## src/rtl/sequence_generator_pkg.sv

```systemverilog
// Shared types and constants for the memory-game sequence generator and its LFSR.
package sequence_generator_pkg;

  typedef enum logic [1:0] {
    ST_IDLE  = 2'd0,
    ST_WRITE = 2'd1,
    ST_DONE  = 2'd2
  } seq_state_e;

  localparam logic [15:0] LFSR_MASK  = 16'hB400;
  localparam int          MAX_LEN    = 32;
  localparam int          DIGIT_BASE = 10;

  // Folds the 16 nibble codes onto 0..9; codes 10..15 land on 4..9.
  function automatic logic [3:0] lfsr_digit(input logic [15:0] v);
    logic [3:0] n;
    n = v[3:0];
    if (n >= 4'(DIGIT_BASE)) begin
      return n - 4'(16 - DIGIT_BASE);
    end
    return n;
  endfunction

  function automatic logic [6:0] calc_len(input logic [3:0] diff);
    logic [6:0] raw;
    raw = ({3'b000, diff} + 7'd1) << 2;
    if (raw > 7'(MAX_LEN)) begin
      return 7'(MAX_LEN);
    end
    return raw;
  endfunction

endpackage

```

## src/rtl/sequence_generator_lfsr16.sv

```systemverilog
// Free-running 16-bit Galois LFSR; also usable by the controller for tie-breaks.
module sequence_generator_lfsr16
  import sequence_generator_pkg::*;
#(
  parameter logic [15:0] SEED = 16'hACE1
) (
  input  logic        clk_sys_i,
  input  logic        rst_b_i,
  output logic [15:0] q_o
);

  // An all-zero state would lock the register up, so it is never loaded.
  localparam logic [15:0] SEED_NZ = (SEED == 16'h0000) ? 16'h0001 : SEED;

  logic [15:0] lfsr_q;
  logic [15:0] lfsr_d;

  always_comb begin
    lfsr_d = lfsr_q >> 1;
    if (lfsr_q[0]) begin
      lfsr_d = (lfsr_q >> 1) ^ LFSR_MASK;
    end
  end

  always_ff @(posedge clk_sys_i) begin
    if (!rst_b_i) begin
      lfsr_q <= SEED_NZ;
    end else begin
      lfsr_q <= lfsr_d;
    end
  end

  assign q_o = lfsr_q;

endmodule

```

## src/rtl/sequence_generator.sv

```systemverilog
// Writes one round of random decimal digits to the sequence RAM, answering the
// controller's GoGen/FinGen four-phase handshake.
//
// state    | meaning
// ST_IDLE  | waiting for GoGen, nothing driven
// ST_WRITE | one RAM write per cycle, addresses 0..SeqLen-1
// ST_DONE  | FinGen high until GoGen drops
module sequence_generator
  import sequence_generator_pkg::*;
#(
  parameter int          ADDR_W  = 5,
  parameter int          DIGIT_W = 4,
  parameter logic [15:0] SEED    = 16'hACE1
) (
  input  logic              clk_sys_i,
  input  logic              rst_b_i,
  input  logic              go_gen_i,
  input  logic [3:0]        diff_i,
  output logic              fin_gen_o,
  output logic              ram_wr_en_o,
  output logic [ADDR_W-1:0] ram_addr_o,
  output logic [DIGIT_W-1:0] ram_data_o,
  output logic [ADDR_W:0]   seq_len_o
);

  localparam int LEN_W = ADDR_W + 1;

  seq_state_e        state_q, state_d;
  logic [ADDR_W-1:0] addr_q, addr_d;
  logic [LEN_W-1:0]  seq_len_q, seq_len_d;
  logic [15:0]       lfsr_q;
  logic              last_write;

  sequence_generator_lfsr16 #(
    .SEED (SEED)
  ) u_lfsr (
    .clk_sys_i (clk_sys_i),
    .rst_b_i   (rst_b_i),
    .q_o       (lfsr_q)
  );

  assign last_write = ({1'b0, addr_q} == (seq_len_q - LEN_W'(1)));

  always_ff @(posedge clk_sys_i) begin
    if (!rst_b_i) begin
      state_q   <= ST_IDLE;
      addr_q    <= '0;
      seq_len_q <= '0;
    end else begin
      state_q   <= state_d;
      addr_q    <= addr_d;
      seq_len_q <= seq_len_d;
    end
  end

  always_comb begin
    state_d = state_q;
    case (state_q)
      ST_IDLE:  if (go_gen_i)   state_d = ST_WRITE;
      ST_WRITE: if (last_write) state_d = ST_DONE;
      ST_DONE:  if (!go_gen_i)  state_d = ST_IDLE;
      default:                  state_d = ST_IDLE;
    endcase
  end

  // Length is captured only on the accepting edge so later Diff changes are ignored.
  always_comb begin
    addr_d    = addr_q;
    seq_len_d = seq_len_q;
    if (state_q == ST_IDLE && go_gen_i) begin
      addr_d    = '0;
      seq_len_d = LEN_W'(calc_len(diff_i));
    end else if (state_q == ST_WRITE) begin
      addr_d = addr_q + ADDR_W'(1);
    end
  end

  always_comb begin
    fin_gen_o   = 1'b0;
    ram_wr_en_o = 1'b0;
    ram_addr_o  = '0;
    ram_data_o  = '0;
    case (state_q)
      ST_WRITE: begin
        ram_wr_en_o = 1'b1;
        ram_addr_o  = addr_q;
        ram_data_o  = DIGIT_W'(lfsr_digit(lfsr_q));
      end
      ST_DONE: fin_gen_o = 1'b1;
      default: ;
    endcase
  end

  assign seq_len_o = seq_len_q;

endmodule

```

## config.mk

```make
export PLATFORM = ihp-sg13g2
export DESIGN_NAME = sequence_generator
export DESIGN_NICKNAME = d
export VERILOG_FILES = /design/src/rtl/sequence_generator_pkg.sv /design/src/rtl/sequence_generator_lfsr16.sv /design/src/rtl/sequence_generator.sv
export SDC_FILE = /design/constraint.sdc
export NUM_CORES = 1
export LEC_CHECK = 0
export BUFFER_PORTS_ARGS = -buffer_cell sg13g2_buf_2
export CAP_MARGIN = 20
export CORE_MARGIN = 30
export CORE_UTILIZATION = 56
export CTS_BUF_LIST = sg13g2_buf_4
export CTS_CLUSTER_SIZE = 7
export DETAILED_ROUTE_END_ITERATION = 6
export GPL_ROUTABILITY_DRIVEN = 0
export GPL_TIMING_DRIVEN = 0
export MAX_ROUTING_LAYER = Metal4
export PLACE_DENSITY_LB_ADDON = 0.12
export SKIP_LAST_GASP = 1
export SYNTH_ARGS = -nofsm -noshare
export SYNTH_HDL_FRONTEND = slang
export SYNTH_SLANG_ARGS = --single-unit
```

## constraint.sdc

```tcl
create_clock -name clk_sys_i -period 1.2 [get_ports clk_sys_i]
set_input_delay 0.06 -clock clk_sys_i [delete_from_list [all_inputs] [get_ports clk_sys_i]]
set_output_delay 0.06 -clock clk_sys_i [all_outputs]
set_load 0.03 [all_outputs]
```

# After elaboration in Yosys (flattened, before gate mapping)
# Cells that the tools add are included.
# Widths: inputs -> output; s select.
[word_totals]
ff_bits = 29
latch_bits = 0
ram_bits = 0
mem_bits_ro = 0
output_inout_bits = 17
n_memories = 0
[classes]
add_sub_neg = 4
multipliers = 0
div_mod_pow = 0
magnitude_cmp = 2
eq_ne = 6
n_shift = 0
mux = 17
bitwise_logic = 2
n_reduce_logical = 4
[op_table]
columns = ["operator", "count"]
rows = [
  ["$mux 16", 1],
  ["$mux 4", 3],
  ["$mux 6", 2],
  ["$gt 7x6->1 const B", 1],
  ["$eq 5x6->1", 1],
  ["$mux 1", 6],
  ["$mux 2", 3],
  ["$ne 2x2->1 const B", 3],
  ["$pmux 2 s3", 1],
  ["$sub 6x1->6 const B", 1],
  ["$add 4x1->5 const B", 1],
  ["$add 5x1->5 const B", 1],
  ["$mux 5", 1],
  ["$ge 4x4->1 const B", 1],
  ["$not 3->4", 1],
  ["$sub 4x3->4 const B", 1],
  ["$reduce_and 3->1", 1],
  ["$eq 2x1->1 const B", 1],
  ["$eq 2x2->1 const B", 1],
  ["$logic_not 2->1", 1],
  ["$reduce_or 2->1", 1],
  ["$logic_and 1x1->1", 1],
  ["$not 1->1", 1],
]

# Longest topological paths before layout
[logic_depth]
word_depth = 5
mapped_depth = 4
depth_no_buf = 4

# Modules after synthesis
# From an unflattened synthesis, not the netlist that was laid out.
[hier_totals]
cells_unflattened = 136
hier_area_um2 = 2387.7
[by_module_without_submodules]
columns = ["mod", "n_inst", "cells_each", "area_per_inst_um2", "seq_area_each_um2"]
rows = [
  ["sequence_generator", 1, 86, 1293.6, 538.9],
  ["sequence_generator_lfsr16", 1, 50, 1094.1, 783.8],
]

# Worst setup path before layout
# No wires, ideal clock.
[synth_timing]
path_type = "register to output"
start = "register state_q[0]"
end = "output ram_data_o[3]"
t_arrival_ns = 0.900
t_required_ns = 1.140
path_slack_ns = 0.240
path_stages_with_launch = 5
n_path_buf = 1
path_cell_list = "dfrbpq_1 > nor2b_2 > buf_2 > nand2_1 > nor3_1"
[synth_between]
elab_chain_cells = 2
[synth_rtl]
columns = ["item", "line", "rtl"]
rows = [
  ["start: declaration", "sequence_generator.sv:28", "seq_state_e state_q, state_d;"],
  ["start signal: assignment", "sequence_generator.sv:50", "state_q <= state_d;"],
  ["$eq 2x1->1", "sequence_generator.sv:83", "case (state_q)"],
  ["$mux 4", "sequence_generator.sv:83", ""],
  ["end: declaration", "sequence_generator.sv:22", "output logic [DIGIT_W-1:0] ram_data_o,"],
]
# Every way passes these cells.

# Worst setup path in the final report
[layout_timing]
start = "register state_q[1]"
end = "output ram_addr_o[1]"
[layout_between]
elab_chain_cells = 2
[layout_rtl]
columns = ["item", "line", "rtl"]
rows = [
  ["$eq 2x1->1", "sequence_generator.sv:83", ""],
  ["$mux 5", "sequence_generator.sv:83", ""],
  ["end: declaration", "sequence_generator.sv:21", "output logic [ADDR_W-1:0] ram_addr_o,"],
]
# Every way passes these cells.

==> out/metrics.yaml <==
status: "finished clean"
fmax_mhz: 931.4
clk_latency_ns: 0.20
diodes: 0
finalCritPeriodShare: 0.8947
cts_root_buf: "buf_4"
ys_seq_area_frac: 0.5772
crit_path_top_delay_cell: "dfrbpq_1"
dieHeight_microns: 124.0
period_needed_ns: 1.074
rows: 16
core_sq_mm: 0.003832
drv_cap: 0
synth.avg_cell_area_sq_um: 18.33
relSlewSlack: 0.9394
netlist_top_cells_area: "dfrbpq_1 58%, and2_1 7.1%, xnor2_1 4.4%"
skew_ns: 0.003138
slew_violations: 0
ctsLongestPathBuffers: 2
grt_antenna_before_repair: 0
seqPwrFrac: 0.725
p_leak_nw: 79.47
htreeDepth: 2
drv_fanout: 0
synth_comb_area_leader: "simple AND/OR/NAND/NOR gates"
yosys.area.top_type: "dfrbpq_1"
fin_nets: 193
min_path_cells: 3
grt_max_degree: 9
yosys.area_share.simple: 0.2510
synth.distinct_cells: 26
clkPwrFrac: 0.193
synthFlopType: "dfrbpq_1"
via_per_inst: 4.719
p_per_area_mw_per_mm2: 623.0
p_int_mw: 1.467
die_area_sq_mm: 0.01537
worstMarginPinSlew_ns: 0.1520
path_clk_slew_ns: 0.05
design_area_sq_mm: 0.002800
n_tap_cell: 0
initial_core_util: 0.5980
combPwrFrac: 0.081
grt_pass1_vias: 946
synthCells: 125
worstReg2RegStart: "addr_q[3]"
synth_most_common_cell: "dfrbpq_1"
hold_viol: 0
p_sw_frac: 0.1590
grt_pass1_wl_microns: 5860
path_max_fanout: 8
io_buffers: 20
cts_sinks: 27
hold_class: "in -> reg"
grt_setup_unrepaired: "no"
path_cells: "nor2b_2, buf_2, buf_2, and2_1, buf_2"
worstHoldStart: "diff_i[3]"
dpl.hpwl_microns: 2887
dr.first_iter.drc_count: 32
wl_microns: 3591
vias: 873
cp-start-kind: "flop"
total_power_mw: 1.744
synthTopCellsByCount: "27 x dfrbpq_1, 18 x and2_1, 10 x nand2_1, 9 x nand2b_1, 8 x nor2_1"
syn2layout_area_growth_pct: 22.17
drtAntennaViolNets: 0
synth_compound_area_frac: 0.03957
placed_area_sq_mm: 0.002691
cts_tree: "done"
synth.cell_area_sq_mm: 0.002292
reg2reg_depth: 4
reg2reg_setup_slack_ns: 0.31
track_usage: 0.04745
drive_above_1_share: 0.1622
muxShareOfSynthArea: 0.02375
peakVddDrop_v: 0.004158
p_sw_mw: 0.2774
cp_common_cell: "buf_2"
yosysWarnings: 1
setup-violations-final: 0
synth-xor-area-share: 0.08234
cts_made_buffers: 5
die_w_microns: 124.0
crit_type: "reg -> out"
ys_ff_latch: 27
io_pins: 24
drt_first_pass_iters: 3
cp_data_arrival_time_ns: 1.01
gr-total-overflow: 0
cp-startpoint: "state_q[1]"
slowest_delay_ns: 0.24
r2r-end: "state_q[1]"
wl_per_cell_microns: 19.41
drcViolationCount: 0
netlist.area_leader.share: 0.5772
tns_ns: 0
min_to: "seq_len_o[5]"
critPathCaptureType: "primary output"
required_ns: 1.14
==> critical path, delay by kind of cell (launching register included) <==
kind                   cells  cell delay (ns)
buffers and inverters      3             0.35
DFF                        1             0.24
and+or+nand+nor            2             0.22
==> power groups by stage <==
stage / sequential [mW] / clock (mW) / combinational (mW)
final: 1.27 / 0.337 / 0.141
after global routing: 1.27 / 0.380 / 0.158
after CTS: 1.27 / 0.348 / 0.138
after detailed placement: 1.28 / 0 / 0.137
after global placement: 1.28 / 0 / 0.131
after floorplan: 1.28 / 0 / 0.0928
==> metrics by stage <==
stage	hold WS, ns	utilization	setup slack, ns	cells
floorplan	0.1891	-	0.2399	152
global placement	0.2532	0.6965	0.3076	172
detailed placement	0.2530	0.7022	0.2188	175
CTS	0.07337	0.7230	0.05881	181
global route	0.08006	0.7306	0.03271	185
finish	0.08129	0.7306	0.1264	185
==> cells in the final DEF (no fill, tap or decap) <==
cell type | netlist | layout
and2_1 | 18 | 18
mux2_1 | 3 | 3
nand4_1 | 1 | 1
nand3_1 | 2 | 2
dfrbpq_1 | 27 | 27
nor2_2 | 1 | 1
nor3_1 | 5 | 5
nand2b_2 | 1 | 1
xnor2_1 | 7 | 7
nor2_1 | 8 | 8
nand3b_1 | 1 | 1
nor4_1 | 1 | 1
nor2b_1 | 6 | 6
xor2_1 | 6 | 6
nand2_1 | 10 | 10
o21ai_1 | 3 | 3
buf_4 | 0 | 5
buf_1 | 5 | 11
nor2b_2 | 1 | 1
a21oi_1 | 3 | 3
or2_1 | 1 | 1
a22oi_1 | 1 | 1
tiehi | 1 | 27
tielo | 1 | 2
inv_1 | 0 | 1
buf_2 | 1 | 22
a21o_1 | 2 | 2
nand2b_1 | 9 | 9
==> metal layers <==
layer / wire length [microns] / vias up / track usage
Metal5: 0 / - / -
Metal4: 17 / 0 / 0
Metal3: 1793 / 2 / 0.06414
Metal2: 1780 / 359 / 0.07342
Metal1: - / 512 / -
==> how the worst max path moves through the flow <==
| stage | slack, ns | to |
|---|---|---|
| 3_3_place_gp | 0.31 | ram_data_o[3] |
| 4_1_cts | 0.06 | ram_addr_o[1] |
| 5_1_grt | 0.03 | ram_addr_o[1] |
| 2_1_floorplan | 0.24 | ram_data_o[3] |
| 3_5_place_dp | 0.22 | state_q[0] |
| 6_report | 0.13 | ram_addr_o[1] |
==> layout make-up <==
| cell class | count | area, sq um |
|---|---|---|
| Fill cell | 177 | 1032 |
| Clock buffer | 5 | 72.58 |
| Clock inverter | 1 | 5.443 |
| Timing Repair Buffer | 27 | 234.1 |
| Sequential cell | 27 | 1323 |
| Buffer | 6 | 45.36 |
| Multi-Input combinational cell | 90 | 909.0 |
| Tie cell | 29 | 210.5 |
==> flip-flops by register name (all words and copies together), names as in the netlist <==
name,count
seq_len_o,4
state_q,2
u_lfsr.q_o,16
addr_q,5
==> kinds of logic after synthesis <==
group | Yosys count
xor gates and xnor gates | 13
and+or+nand+nor | 65
muxes | 3
AOI/OAI and AO/OA | 9
buffers and inverters | 6
other | 2
DFF | 27
==> repair_timing <==
action / in CTS / in global routing
gates resized for setup: 1 / 0
setup endpoints to repair: 3 / 6
hold buffers: 0 / 0
gates cloned: 0 / 0
setup buffers: 0 / 4
Power figures use the tool's default switching activity.
